<file path="config.mk">
export PLATFORM = ihp-sg13g2
export DESIGN_NAME = uart_mmio_ctrl
export DESIGN_NICKNAME = d
export VERILOG_FILES = /design/src/rtl/uart_mmio_ctrl.sv
export SDC_FILE = /design/constraint.sdc
export NUM_CORES = 1
export LEC_CHECK = 0
export BUFFER_PORTS_ARGS = -buffer_cell sg13g2_buf_2
export CORE_MARGIN = 20
export CORE_UTILIZATION = 53
export CTS_CLUSTER_SIZE = 5
export DETAILED_ROUTE_END_ITERATION = 10
export HOLD_SLACK_MARGIN = 0.05
export PLACE_DENSITY = 0.83
export SYNTH_ARGS = -nofsm -noshare
export SYNTH_HDL_FRONTEND = slang
export SYNTH_SLANG_ARGS = --single-unit
export TNS_END_PERCENT = 100
</file>
<file path="constraint.sdc">
create_clock -name clk -period 4.5 [get_ports clk]
set_clock_uncertainty 0.1 [all_clocks]
set_input_delay 1.125 -clock clk [delete_from_list [all_inputs] [get_ports clk]]
set_output_delay 1.125 -clock clk [all_outputs]
set_load 0.01 [all_outputs]
</file>
<file path="src/rtl/uart_mmio_ctrl.sv">
// MMIO front end for the shared UART: TX/RX FIFOs, TX sequencer, status/irq.
// Ports: CPU bus (addr/wdata/we/re/rdata), TX valid/ready, RX strobe, irq.
module uart_mmio_ctrl #(
  parameter int unsigned          BIT_WIDTH  = 32,
  parameter int unsigned          DATA_WIDTH = 8,
  parameter int unsigned          FIFO_DEPTH = 4,
  parameter logic [BIT_WIDTH-1:0] BASE_ADDR  = 32'h1001_0000
) (
  input  logic                  clk,
  input  logic                  rst,
  input  logic [BIT_WIDTH-1:0]  addr,
  input  logic [BIT_WIDTH-1:0]  wdata,
  input  logic                  we,
  input  logic                  re,
  output logic [BIT_WIDTH-1:0]  rdata,
  output logic                  tx_valid,
  output logic [DATA_WIDTH-1:0] tx_data,
  input  logic                  tx_ready,
  input  logic                  rx_strobe,
  input  logic [DATA_WIDTH-1:0] rx_byte,
  output logic                  irq
);

  localparam int unsigned AW = $clog2(FIFO_DEPTH);
  localparam int unsigned CW = AW + 1;

  typedef enum logic [1:0] {
    IDLE,
    SEND,
    GAP
  } tx_state_t;

  tx_state_t state, state_nx;

  logic [BIT_WIDTH-1:0] off;
  logic in_win;
  logic sel_tx, sel_rx, sel_st, sel_ctrl;

  logic [DATA_WIDTH-1:0] tx_mem [FIFO_DEPTH];
  logic [AW-1:0] tx_wp, tx_rp;
  logic [CW-1:0] tx_cnt;
  logic tx_full, tx_empty, tx_wr, tx_push, tx_pop;

  logic [DATA_WIDTH-1:0] rx_mem [FIFO_DEPTH];
  logic [AW-1:0] rx_wp, rx_rp;
  logic [CW-1:0] rx_cnt;
  logic rx_full, rx_empty, rx_wr, rx_push, rx_pop;

  logic [2:0] ctrl;
  logic tx_en, rx_en, rx_ie;
  logic rx_ovr, tx_ovf;
  logic ovr_set, ovf_set, w1c_ovr, w1c_ovf;
  logic [DATA_WIDTH-1:0] tx_data_q;
  logic [BIT_WIDTH-1:0] status;

  wire unused_ok = ^wdata[BIT_WIDTH-1:DATA_WIDTH];

  assign off      = addr - BASE_ADDR;
  assign in_win   = (off[BIT_WIDTH-1:4] == '0) && (off[1:0] == 2'b00);
  assign sel_tx   = in_win && (off[3:2] == 2'd0);
  assign sel_rx   = in_win && (off[3:2] == 2'd1);
  assign sel_st   = in_win && (off[3:2] == 2'd2);
  assign sel_ctrl = in_win && (off[3:2] == 2'd3);

  assign tx_en = ctrl[0];
  assign rx_en = ctrl[1];
  assign rx_ie = ctrl[2];

  assign tx_full  = (tx_cnt == CW'(FIFO_DEPTH));
  assign tx_empty = (tx_cnt == '0);
  assign rx_full  = (rx_cnt == CW'(FIFO_DEPTH));
  assign rx_empty = (rx_cnt == '0);

  // A full FIFO still accepts a push when the same edge frees a slot.
  assign tx_pop  = (state == IDLE) && tx_en && !tx_empty;
  assign tx_wr   = we && sel_tx;
  assign tx_push = tx_wr && (!tx_full || tx_pop);
  assign ovf_set = tx_wr && tx_full && !tx_pop;

  assign rx_pop  = re && sel_rx && !rx_empty;
  assign rx_wr   = rx_strobe && rx_en;
  assign rx_push = rx_wr && (!rx_full || rx_pop);
  assign ovr_set = rx_wr && rx_full && !rx_pop;

  assign w1c_ovr = we && sel_st && wdata[4];
  assign w1c_ovf = we && sel_st && wdata[5];

  always_ff @(posedge clk) begin
    if (tx_push) tx_mem[tx_wp] <= wdata[DATA_WIDTH-1:0];
    if (rx_push) rx_mem[rx_wp] <= rx_byte;
  end

  always_ff @(posedge clk or negedge rst) begin
    if (!rst) begin
      tx_wp  <= '0;
      tx_rp  <= '0;
      tx_cnt <= '0;
      rx_wp  <= '0;
      rx_rp  <= '0;
      rx_cnt <= '0;
    end else begin
      if (tx_push) tx_wp <= tx_wp + AW'(1);
      if (tx_pop)  tx_rp <= tx_rp + AW'(1);
      tx_cnt <= tx_cnt + CW'(tx_push) - CW'(tx_pop);
      if (rx_push) rx_wp <= rx_wp + AW'(1);
      if (rx_pop)  rx_rp <= rx_rp + AW'(1);
      rx_cnt <= rx_cnt + CW'(rx_push) - CW'(rx_pop);
    end
  end

  // Sticky flags: a same-cycle set beats the write-1-clear.
  always_ff @(posedge clk or negedge rst) begin
    if (!rst) begin
      ctrl   <= 3'b011;
      rx_ovr <= 1'b0;
      tx_ovf <= 1'b0;
      irq    <= 1'b0;
    end else begin
      if (we && sel_ctrl) ctrl <= wdata[2:0];
      rx_ovr <= ovr_set | (rx_ovr & ~w1c_ovr);
      tx_ovf <= ovf_set | (tx_ovf & ~w1c_ovf);
      irq    <= rx_ie && (!rx_empty || rx_ovr);
    end
  end

  always_ff @(posedge clk or negedge rst) begin
    if (!rst) begin
      state     <= IDLE;
      tx_data_q <= '0;
    end else begin
      state <= state_nx;
      if (tx_pop) tx_data_q <= tx_mem[tx_rp];
    end
  end

  always_comb begin
    state_nx = state;
    unique case (state)
      IDLE:    if (tx_pop) state_nx = SEND;
      SEND:    if (tx_ready) state_nx = GAP;
      GAP:     state_nx = IDLE;
      default: state_nx = IDLE;
    endcase
  end

  assign tx_valid = (state == SEND);
  assign tx_data  = tx_data_q;

  always_comb begin
    status = '0;
    status[0] = tx_full;
    status[1] = tx_empty;
    status[2] = !rx_empty;
    status[3] = rx_full;
    status[4] = rx_ovr;
    status[5] = tx_ovf;
    status[6] = (state != IDLE);
    status[8 +: CW]  = tx_cnt;
    status[12 +: CW] = rx_cnt;
  end

  always_comb begin
    rdata = '0;
    unique case (1'b1)
      sel_rx:   if (!rx_empty) rdata = BIT_WIDTH'(rx_mem[rx_rp]);
      sel_st:   rdata = status;
      sel_ctrl: rdata = BIT_WIDTH'(ctrl);
      default:  rdata = '0;
    endcase
  end

endmodule

</file>
==> results.sh, run 1 <==
export IMPL_fin_hold_ws_ns=0.2163
export IMPL_crit_chain="buf_2 > nor4_1 > nand4_1 > nor4_1 > buf_1 > nand3_1 > nand3_1 > buf_2"
export IMPL_final_setup_tns_ns=0
export IMPL_cts_root_buffer="buf_4"
export IMPL_routed_wl_um=15180
export IMPL_clkTransAtPathRegs_ns=0.03
export IMPL_drive_above_1_share_pct=18.42
export IMPL_cp_max_fo=7
export IMPL_max_freq_mhz=265.7
export IMPL_min_delay_path_class="reg -> reg"
export IMPL_fin_crit_sh_pct=83.64
export IMPL_period_needed_ns=3.764
export IMPL_violations="max-fanout violations"
export IMPL_htree_num_levels=4
export IMPL_cts_hold_buf=0
export IMPL_initial_core_util_pct=54.39
export IMPL_gr_total_overflow=0
export IMPL_holdPathStages=1
export IMPL_ioPinCount=120
export IMPL_slowest_stage="nor4_1"
export IMPL_port_buffers=77
export IMPL_metal2_length_um=8633
export IMPL_status="complete, but fails checks"
export IMPL_synthToLayoutAreaGrowth_pct=16.27
export IMPL_ys_ff_latch=94
export IMPL_holdPathEnd="rx_mem[3][2]"
export IMPL_final_core_util_pct=63.24
export IMPL_dp_hpwl_um=11970
export IMPL_p_sw_mw=0.3770
export IMPL_seq_area_frac_synth_pct=53.37
export IMPL_track_usage_pct=7.448
export IMPL_synth_commonest_cells="dfrbpq_1, mux2_1, buf_1"
export IMPL_synth_ff_type="dfrbpq_1"
export IMPL_timing_worst_slew_pin_value_ns=0.7354
export IMPL_cts_buffers=17
export IMPL_power_total_mw=2.174
export IMPL_finalMaxSlewViolations=0
export IMPL_routed_via_count=3159
export IMPL_cts_sinks=94
export IMPL_grt_pass1_wl_um=23540
export IMPL_rr_worst_depth=5
export IMPL_cts_resized=0
export IMPL_power_density_nw_per_um2=216.7
export IMPL_route_detailed_drc=0
export IMPL_crit_reg2reg_launch="state[1]"
export IMPL_fin_nets=621
export IMPL_core_um2=15870
export IMPL_antenna_cells=0
export IMPL_drv_fanout=1
export IMPL_comb_power_share_pct=13.0
export IMPL_synth_most_common_cell="dfrbpq_1"
export IMPL_netSwitchingFraction_pct=17.34
export IMPL_hold_start="rx_mem[3][2]"
export IMPL_cp_end_kind="output port"
export IMPL_yosysWarnings=1
export IMPL_syn_area_um2=8629
export IMPL_synth_top_area_cell="dfrbpq_1"
export IMPL_antenna_found_initial=0
export IMPL_setup_viol=0
export IMPL_hold_viol_final=0
export IMPL_multi_input_area_um2=3495
export IMPL_rrSetupSlack_ns=2.60
export IMPL_dieArea_um2=28090
export IMPL_first_pass_iters=4
export IMPL_clock_latency_ns=0.33
export IMPL_postRouteAntennaNets=0
export IMPL_wl_metal4_um=422
export IMPL_row_count=33
export IMPL_rr_endpoint="tx_mem[2][0]"
export IMPL_drtIter0Drc=180
export IMPL_avgRoutedWirePerCell_um=27.95
export IMPL_rsz0062_at_grt="false"
export IMPL_p_int_mw=1.797
export IMPL_grt_pass1_vias=3341
export IMPL_cts_tree="done"
export IMPL_chipHeight_um=167.6
export IMPL_dieWidth_um=167.6
export IMPL_startpoint_type="input port"
export IMPL_max_vdd_ir_drop_uv=2328
export IMPL_crit_type="in -> out"
export IMPL_fillers=747
export IMPL_gp_congestion=0.5607
export IMPL_syn_inst=394
export IMPL_critical_path_max_stage_delay_ns=0.34
export IMPL_critical_path_arrival_ns=2.54
export IMPL_netlist_cell_type_count=33
export IMPL_netlist_area_leader_share_pct=53.37
export IMPL_drv_cap=0
export IMPL_routed_wl_metal3_um=6103
export IMPL_clock_path_buffers=2
export IMPL_crit_required_ns=3.27
export IMPL_p_clk_share_pct=21.6
export IMPL_grt_max_degree=17
export IMPL_slew_headroom_pct=70.67
export IMPL_cts_setup_buffers=0
export IMPL_leakage_nw=429.3
export IMPL_syn_area_per_cell_um2=21.90
export IMPL_regArea_um2=4605
export IMPL_taps=0
export IMPL_synth_area_top_cells="dfrbpq_1, mux2_1, mux4_1"
export IMPL_vias_per_cell=5.818
export IMPL_power_frac_seq_pct=65.4
power groups by stage:
stage,Combinational [mW],Sequential (mW),Clock [mW]
6_report,0.282,1.42,0.470
3_3_place_gp,0.268,1.43,0
2_1_floorplan,0.235,1.41,0
3_5_place_dp,0.278,1.44,0
5_1_grt,0.309,1.44,0.505
4_1_cts,0.280,1.42,0.477
critical path, delay by kind of cell:
kind,cells,cell delay [ns]
buffers and inverters,3,0.41
and+or+nand+nor,5,1.00
worst max-delay path by stage:
stage | from | end | slack, ns | depth (start not counted)
6_report | addr[4] | rdata[0] | 0.74 | 8
5_1_grt | addr[4] | rdata[0] | 0.54 | 8
3_5_place_dp | addr[23] | rdata[0] | 0.72 | 8
4_1_cts | addr[23] | rdata[0] | 0.72 | 8
2_1_floorplan | addr[23] | rdata[4] | 1.20 | 7
3_3_place_gp | addr[23] | rdata[0] | 0.77 | 8
per-layer routing:
| layer | global-route usage, % | vias to the layer above | part of all wire (%) |
|---|---|---|---|
| Metal2 | 20.28 | 1395 | 57 |
| Metal1 | - | 1700 | - |
| Metal4 | 0 | 2 | 2.8 |
| Metal3 | 10.69 | 62 | 40 |
| Metal5 | 0 | - | 0.11 |
cells in the final DEF (no fill, tap or decap), types with 4 or more instances in the layout:
master     n
buf_1     20
and2_1    11
nand2_1   15
buf_8     16
dfrbpq_1  94
nand4_1    8
nor2b_1    5
tielo     18
tiehi     64
nand3_1   15
a22oi_1    4
mux4_1    16
nor4_1    10
nand2b_1   8
inv_1     19
mux2_1    81
o21ai_1   11
nor3_1    11
buf_2     77
a21o_1     5
nor2_1     6
xnor2_1    8
flip-flops by register name, indices dropped and copies added (netlist names), 3 cells and up:
register  count
tx_cnt        3
ctrl          3
tx_mem       32
tx_data       8
rx_mem       32
rx_cnt        3
cells by family (layout without fill, tap and decap cells):
| logic type | count (synthesis) | count (layout) | share of synthesized area, % |
|---|---|---|---|
| AO/OA/AOI/OAI | 25 | 25 | 3.047 |
| AND/OR/NAND/NOR | 103 | 103 | 11.84 |
| multiplexers | 97 | 97 | 24.10 |
| XOR/XNOR | 9 | 9 | 1.514 |
| flip-flops | 94 | 94 | 53.37 |
| buffers and inverters | 64 | 133 | 5.972 |
| other | 2 | 82 | 0.1682 |
layout make-up:
class	count	area share (%)
Clock buffer	17	3.906
Clock inverter	2	0.1085
Inverter	17	0.9222
Multi-Input combinational cell	234	34.83
Sequential cell	94	45.90
Tie cell	82	5.931
Timing Repair Buffer	97	8.409
through the flow:
| step | instance area, µm² | setup WS (ns) | cells |
|---|---|---|---|
| floorplan | 9210 | 1.204 | 474 |
| global placement | 9631 | 0.7700 | 524 |
| detailed placement | 9631 | 0.7217 | 524 |
| CTS | 10030 | 0.7180 | 543 |
| global route | 10030 | 0.5407 | 543 |
| finish | 10030 | 0.7363 | 543 |
(Power assumes the default switching activity.)
==> inputs of run 2 (changes only) <==
--- a/config.mk
+++ b/config.mk
@@ -5,13 +5,14 @@
 export SDC_FILE = /design/constraint.sdc
 export NUM_CORES = 1
 export LEC_CHECK = 0
+export ABC_AREA = 1
 export BUFFER_PORTS_ARGS = -buffer_cell sg13g2_buf_2
 export CORE_MARGIN = 20
-export CORE_UTILIZATION = 53
+export CORE_UTILIZATION = 50
 export CTS_CLUSTER_SIZE = 5
 export DETAILED_ROUTE_END_ITERATION = 10
 export HOLD_SLACK_MARGIN = 0.05
-export PLACE_DENSITY = 0.83
+export PLACE_DENSITY = 0.82
 export SYNTH_ARGS = -nofsm -noshare
 export SYNTH_HDL_FRONTEND = slang
 export SYNTH_SLANG_ARGS = --single-unit
==> constraint.sdc (replaced) <==
create_clock -name clk -period 3 [get_ports clk]
set_clock_uncertainty 0.1 [all_clocks]
set_input_delay 0.75 -clock clk [delete_from_list [all_inputs] [get_ports clk]]
set_output_delay 0.75 -clock clk [all_outputs]
set_load 0.01 [all_outputs]
==> run 2 against run 1 <==
Against the previous run: the flow still finishes with violations (max-fanout violations); sequential share of layout area fell by 0.65 points; die area rose by 6.5%; sequential cell count did not move; clock-buffer cell count did not move; area after synthesis rose by 2.4%; first-iteration DRC count rose by 27%; via count rose by 25%; setup slack got worse by 0.49 ns.
==> results.sh, run 2 <==
export IMPL_synth_most_common_cell="nand2_1"
export IMPL_regArea_um2=4605
export IMPL_netlist_area_leader_share_pct=52.11
export IMPL_routed_wl_um=16470
export IMPL_routed_via_count=3960
export IMPL_critPathTopFamily="simple AND/OR/NAND/NOR gates"
export IMPL_port_buffers=77
export IMPL_ioPinCount=120
export IMPL_dp_hpwl_um=13350
export IMPL_track_usage_pct=7.537
export IMPL_critical_path_max_stage_delay_ns=0.14
export IMPL_cp_max_fo=6
export IMPL_antenna_cells=0
export IMPL_clkTransAtPathRegs_ns=0.03
export IMPL_critical_path_arrival_ns=1.90
export IMPL_period_needed_ns=2.752
export IMPL_metal2_length_um=9244
export IMPL_cp_end_kind="output port"
export IMPL_ys_ff_latch=94
export IMPL_startpoint_type="input port"
export IMPL_drv_fanout=1
export IMPL_finalMaxSlewViolations=0
export IMPL_routed_wl_metal3_um=6595
export IMPL_avgRoutedWirePerCell_um=22.62
export IMPL_timing_worst_slew_pin_value_ns=0.4087
export IMPL_gp_congestion=0.5330
export IMPL_syn_area_per_cell_um2=15.56
export IMPL_status="complete, but fails checks"
export IMPL_gr_total_overflow=0
export IMPL_route_detailed_drc=0
export IMPL_leakage_nw=473.9
export IMPL_critPathBufInv=3
export IMPL_grt_pass1_wl_um=25970
export IMPL_drv_cap=0
export IMPL_crit_chain="buf_2 > nor2_2 > nand2_2 > nor2_2 > nand2_2 > nor2_2 > and2_1 > nand2_2 > buf_1 > nor2_1 > nand2_1 > nand2_1 > buf_2"
export IMPL_max_freq_mhz=363.4
export IMPL_max_vdd_ir_drop_uv=6420
export IMPL_chipHeight_um=173.0
export IMPL_rsz0062_at_grt="false"
export IMPL_cts_tree="done"
export IMPL_antenna_found_initial=0
export IMPL_min_delay_path_class="reg -> reg"
export IMPL_power_total_mw=3.778
export IMPL_postRouteAntennaNets=0
export IMPL_multi_input_area_um2=3284
export IMPL_cts_root_buffer="buf_4"
export IMPL_yosysWarnings=1
export IMPL_synth_top_area_cell="dfrbpq_1"
export IMPL_violations="max-fanout violations"
export IMPL_synth_commonest_cells="nand2_1, dfrbpq_1, o21ai_1"
export IMPL_core_um2=17030
export IMPL_syn_area_um2=8838
export IMPL_hold_viol_final=0
export IMPL_setup_viol=0
export IMPL_clock_path_buffers=2
export IMPL_drtIter0Drc=228
export IMPL_cts_buffers=17
export IMPL_seq_area_frac_synth_pct=52.11
export IMPL_first_pass_iters=4
export IMPL_rrSetupSlack_ns=1.44
export IMPL_syn_inst=568
export IMPL_synth_ff_type="dfrbpq_1"
export IMPL_cts_setup_buffers=0
export IMPL_cts_resized=0
export IMPL_grt_pass1_vias=3982
export IMPL_cts_sinks=94
export IMPL_wl_metal4_um=630
export IMPL_drive_above_1_share_pct=18.13
export IMPL_netlist_cell_type_count=32
export IMPL_slew_headroom_pct=83.70
export IMPL_dieArea_um2=29910
export IMPL_initial_core_util_pct=51.91
export IMPL_slowest_stage="and2_1"
export IMPL_row_count=34
export IMPL_grt_max_degree=17
export IMPL_power_density_nw_per_um2=371.1
export IMPL_fillers=923
export IMPL_crit_type="in -> out"
export IMPL_fin_crit_sh_pct=91.73
export IMPL_taps=0
export IMPL_synth_area_top_cells="dfrbpq_1, o21ai_1, nand2_1"
export IMPL_clock_latency_ns=0.33
export IMPL_vias_per_cell=5.440
export IMPL_crit_required_ns=2.15
export IMPL_cts_hold_buf=0
export IMPL_final_common_cell="nand2_1"
export IMPL_layout_common_cells="nand2_1, dfrbpq_1, o21ai_1, buf_2, inv_1"
export IMPL_synthToLayoutAreaGrowth_pct=15.17
export IMPL_htree_num_levels=4
export IMPL_highest_layer="Metal4"
export IMPL_dieWidth_um=173.0
export IMPL_final_setup_tns_ns=0
export IMPL_fin_nets=806
run 2: tightest hold or removal path, delay by kind of cell, from the launching register on:
family,cells,cell delay [ns]
DFF,1,0.18
and+or+nand+nor,1,0.04
AOI/OAI and AO/OA,1,0.04
run 2: cell type report:
class,count,share of cell area [%]
Tie cell,82,5.847
Multi-Input combinational cell,358,32.26
Clock inverter,2,0.1070
Inverter,69,3.761
Sequential cell,94,45.24
Timing Repair Buffer,106,8.930
Clock buffer,17,3.850
run 2: cells by family (layout without fill, tap and decap cells):
group,count (synthesis),count (layout),synth area share (%)
and+or+nand+nor,208,208,19.85
AOI/OAI and AO/OA,130,130,13.69
buffers and inverters,114,194,10.57
DFF,94,94,52.11
xor gates and xnor gates,12,12,1.971
muxes,8,8,1.642
other,2,82,0.1642
run 2: metrics by stage:
step,instance area [µm²],setup slack (ns),instances,util (%),hold slack (ns)
floorplan,9419,0.5931,648,-,0.1556
global placement,9776,0.3054,709,57.42,0.1749
detailed placement,9776,0.2496,709,57.42,0.1813
CTS,10180,0.2440,728,59.78,0.1920
global route,10180,0.1194,728,59.78,0.2010
finish,10180,0.2480,728,59.78,0.1891
run 2: routing by layer:
layer | up-vias | global-route usage [%]
Metal1 | 2120 | -
Metal2 | 1739 | 20.29
Metal3 | 101 | 10.68
Metal4 | 0 | 0.3893
Metal5 | - | 0
run 2: where the power goes:
group,switching (mW),total [mW],internal (mW)
clock network,0.299,0.703,0.404
registers,0.144,2.31,2.17
logic,0.438,0.761,0.324
run 2: path summary, 6_finish.rpt:
path                           endpoint    startpoint  depth (start not counted)
setup / recovery               rdata[0]      addr[30]                         13
hold / removal             rx_mem[2][3]  rx_mem[2][3]                          2
setup reg to reg           tx_mem[3][2]     tx_cnt[1]                         10
hold reg to reg            rx_mem[2][3]  rx_mem[2][3]                          2
max in group asynchronous        tx_ovf           rst                          3
min in group asynchronous    tx_data[3]           rst                          1
==> inputs of run 3 (changes only) <==
--- a/config.mk
+++ b/config.mk
@@ -6,7 +6,7 @@
 export NUM_CORES = 1
 export LEC_CHECK = 0
 export ABC_AREA = 1
-export BUFFER_PORTS_ARGS = -buffer_cell sg13g2_buf_2
+export BUFFER_PORTS_ARGS = -buffer_cell sg13g2_buf_1
 export CORE_MARGIN = 20
 export CORE_UTILIZATION = 50
 export CTS_CLUSTER_SIZE = 5
==> run 3 against run 2 <==
Against the previous run: the flow still finishes with violations (max-fanout violations); die area unchanged; sequential power about the same; clock-buffer cell count unchanged; utilization down 0.82 points; global-route usage up 0.19 points; non-clock buffer count unchanged; total power down 0.31%; sequential cell count unchanged; final area down 1.4%; worst hold slack better by 0.00090 ns; setup slack better by 0.0037 ns; first-iteration DRC count down 19%.
==> results.sh, run 3 (same netlist as run 2, synthesis figures left out) <==
export IMPL_period_needed_ns=2.748
export IMPL_dp_cells=709
export IMPL_rsz0062_at_grt="false"
export IMPL_regArea_um2=4605
export IMPL_cts_hold_buf=0
export IMPL_min_delay_path_class="reg -> reg"
export IMPL_slew_headroom_pct=84.29
export IMPL_max_vdd_ir_drop_uv=8802
export IMPL_grt_max_degree=17
export IMPL_antenna_found_initial=0
export IMPL_crit_chain="buf_1 > nor2_2 > nand2_1 > nor2_2 > nand2_2 > nor2_2 > and2_1 > nand2_2 > buf_1 > nor2_1 > nand2_1 > nand2_1 > buf_1"
export IMPL_postRouteAntennaNets=0
export IMPL_clkTransAtPathRegs_ns=0.04
export IMPL_critical_path_max_stage_delay_ns=0.14
export IMPL_critical_path_arrival_ns=1.90
export IMPL_fin_crit_sh_pct=91.61
export IMPL_vias_per_cell=5.492
export IMPL_hold_viol_final=0
export IMPL_cp_max_fo=7
export IMPL_taps=0
export IMPL_grt_pass1_wl_um=26490
export IMPL_cts_buffers=17
export IMPL_rrSetupSlack_ns=1.22
export IMPL_drv_fanout=1
export IMPL_routed_wl_um=16710
export IMPL_cts_tree="done"
export IMPL_highest_layer="Metal4"
export IMPL_drv_cap=0
export IMPL_drive_above_1_share_pct=7.555
export IMPL_track_usage_pct=7.725
export IMPL_ioPinCount=120
export IMPL_route_detailed_drc=0
export IMPL_routed_wl_metal3_um=6763
export IMPL_cts_resized=0
export IMPL_grt_pass1_vias=4115
export IMPL_drtIter0Drc=185
export IMPL_power_density_nw_per_um2=375.1
export IMPL_fillers=937
export IMPL_final_setup_tns_ns=0
export IMPL_row_count=34
export IMPL_crit_type="in -> out"
export IMPL_antenna_cells=0
export IMPL_fin_nets=806
export IMPL_layoutNonFillerInstCount=728
export IMPL_clock_path_buffers=2
export IMPL_cp_end_kind="output port"
export IMPL_cts_setup_buffers=0
export IMPL_layout_common_cells="buf_1, nand2_1, dfrbpq_1, o21ai_1, inv_1"
export IMPL_multi_input_area_um2=3284
export IMPL_critPathTopFamily="simple AND/OR/NAND/NOR gates"
export IMPL_finalMaxSlewViolations=0
export IMPL_wl_metal4_um=561
export IMPL_leakage_nw=476.5
export IMPL_clock_latency_ns=0.34
export IMPL_final_common_cell="buf_1"
export IMPL_chipHeight_um=173.0
export IMPL_setup_viol=0
export IMPL_core_um2=17030
export IMPL_gr_total_overflow=0
export IMPL_cts_sinks=94
export IMPL_dieArea_um2=29910
export IMPL_port_buffers=77
export IMPL_violations="max-fanout violations"
export IMPL_avgRoutedWirePerCell_um=22.96
export IMPL_max_freq_mhz=363.9
export IMPL_crit_required_ns=2.15
export IMPL_cts_root_buffer="buf_4"
export IMPL_dp_hpwl_um=13400
export IMPL_dieWidth_um=173.0
export IMPL_routed_via_count=3998
export IMPL_startpoint_type="input port"
export IMPL_first_pass_iters=4
export IMPL_htree_num_levels=4
export IMPL_slowest_stage="and2_1"
export IMPL_gp_congestion=0.5347
export IMPL_status="complete, but fails checks"
export IMPL_timing_worst_slew_pin_value_ns=0.3938
export IMPL_metal2_length_um=9389
export IMPL_synthToLayoutAreaGrowth_pct=13.59
export IMPL_critPathBufInv=3
export IMPL_initial_core_util_pct=51.91
==> run 3: changes by cell type in the layout (fill, tap and decap cells not counted) <==
cell / change
buf_1: +77
buf_2: -77
==> run 3: routing by layer <==
layer	track usage (%)	vias up
Metal1	-	2121
Metal2	20.34	1776
Metal3	11.45	101
Metal4	0.1947	0
Metal5	0	-
==> run 3: worst register-to-register path: stages, from the launching register on <==
cell      delay, ns
dfrbpq_1       0.22
nor2_1         0.07
inv_2          0.06
nor2_2         0.06
nor4_2         0.22
nor3_2         0.10
inv_1          0.06
and3_1         0.14
nand3_1        0.12
buf_1          0.19
buf_1          0.19
o21ai_1        0.12
==> run 3: through the flow <==
stage	setup WS [ns]	instance area [µm²]	power, mW	hold WS, ns	utilization [%]
floorplan	0.5931	9419	2.901	0.1556	-
global placement	0.2802	9636	3.018	0.1747	56.60
detailed placement	0.2554	9636	3.070	0.1793	56.60
CTS	0.2494	10040	3.781	0.1900	58.96
global route	0.1111	10040	3.945	0.2090	58.96
finish	0.2517	10040	3.766	0.1900	58.96
==> run 3: layout make-up <==
class	count	share of cell area, %
Timing Repair Buffer	106	7.663
Clock buffer	17	3.904
Tie cell	82	5.928
Multi-Input combinational cell	358	32.71
Inverter	69	3.813
Clock inverter	2	0.1084
Sequential cell	94	45.87
==> run 3: power breakdown <==
part	switching (mW)	internal, mW	total, mW
logic	0.448	0.305	0.753
clock network	0.307	0.404	0.711
registers	0.133	2.17	2.30
total	0.888	2.88	3.77
==> run 3: final timing paths <==
check                      depth (start not counted)      endpoint    startpoint
setup / recovery                                  13      rdata[0]       addr[9]
hold / removal                                     2  rx_mem[3][3]  rx_mem[3][3]
min in group asynchronous                          1    tx_data[7]           rst
setup reg to reg                                  11  tx_mem[3][0]     tx_cnt[1]
hold reg to reg                                    2  rx_mem[3][3]  rx_mem[3][3]
max in group asynchronous                          3      rx_rp[0]           rst
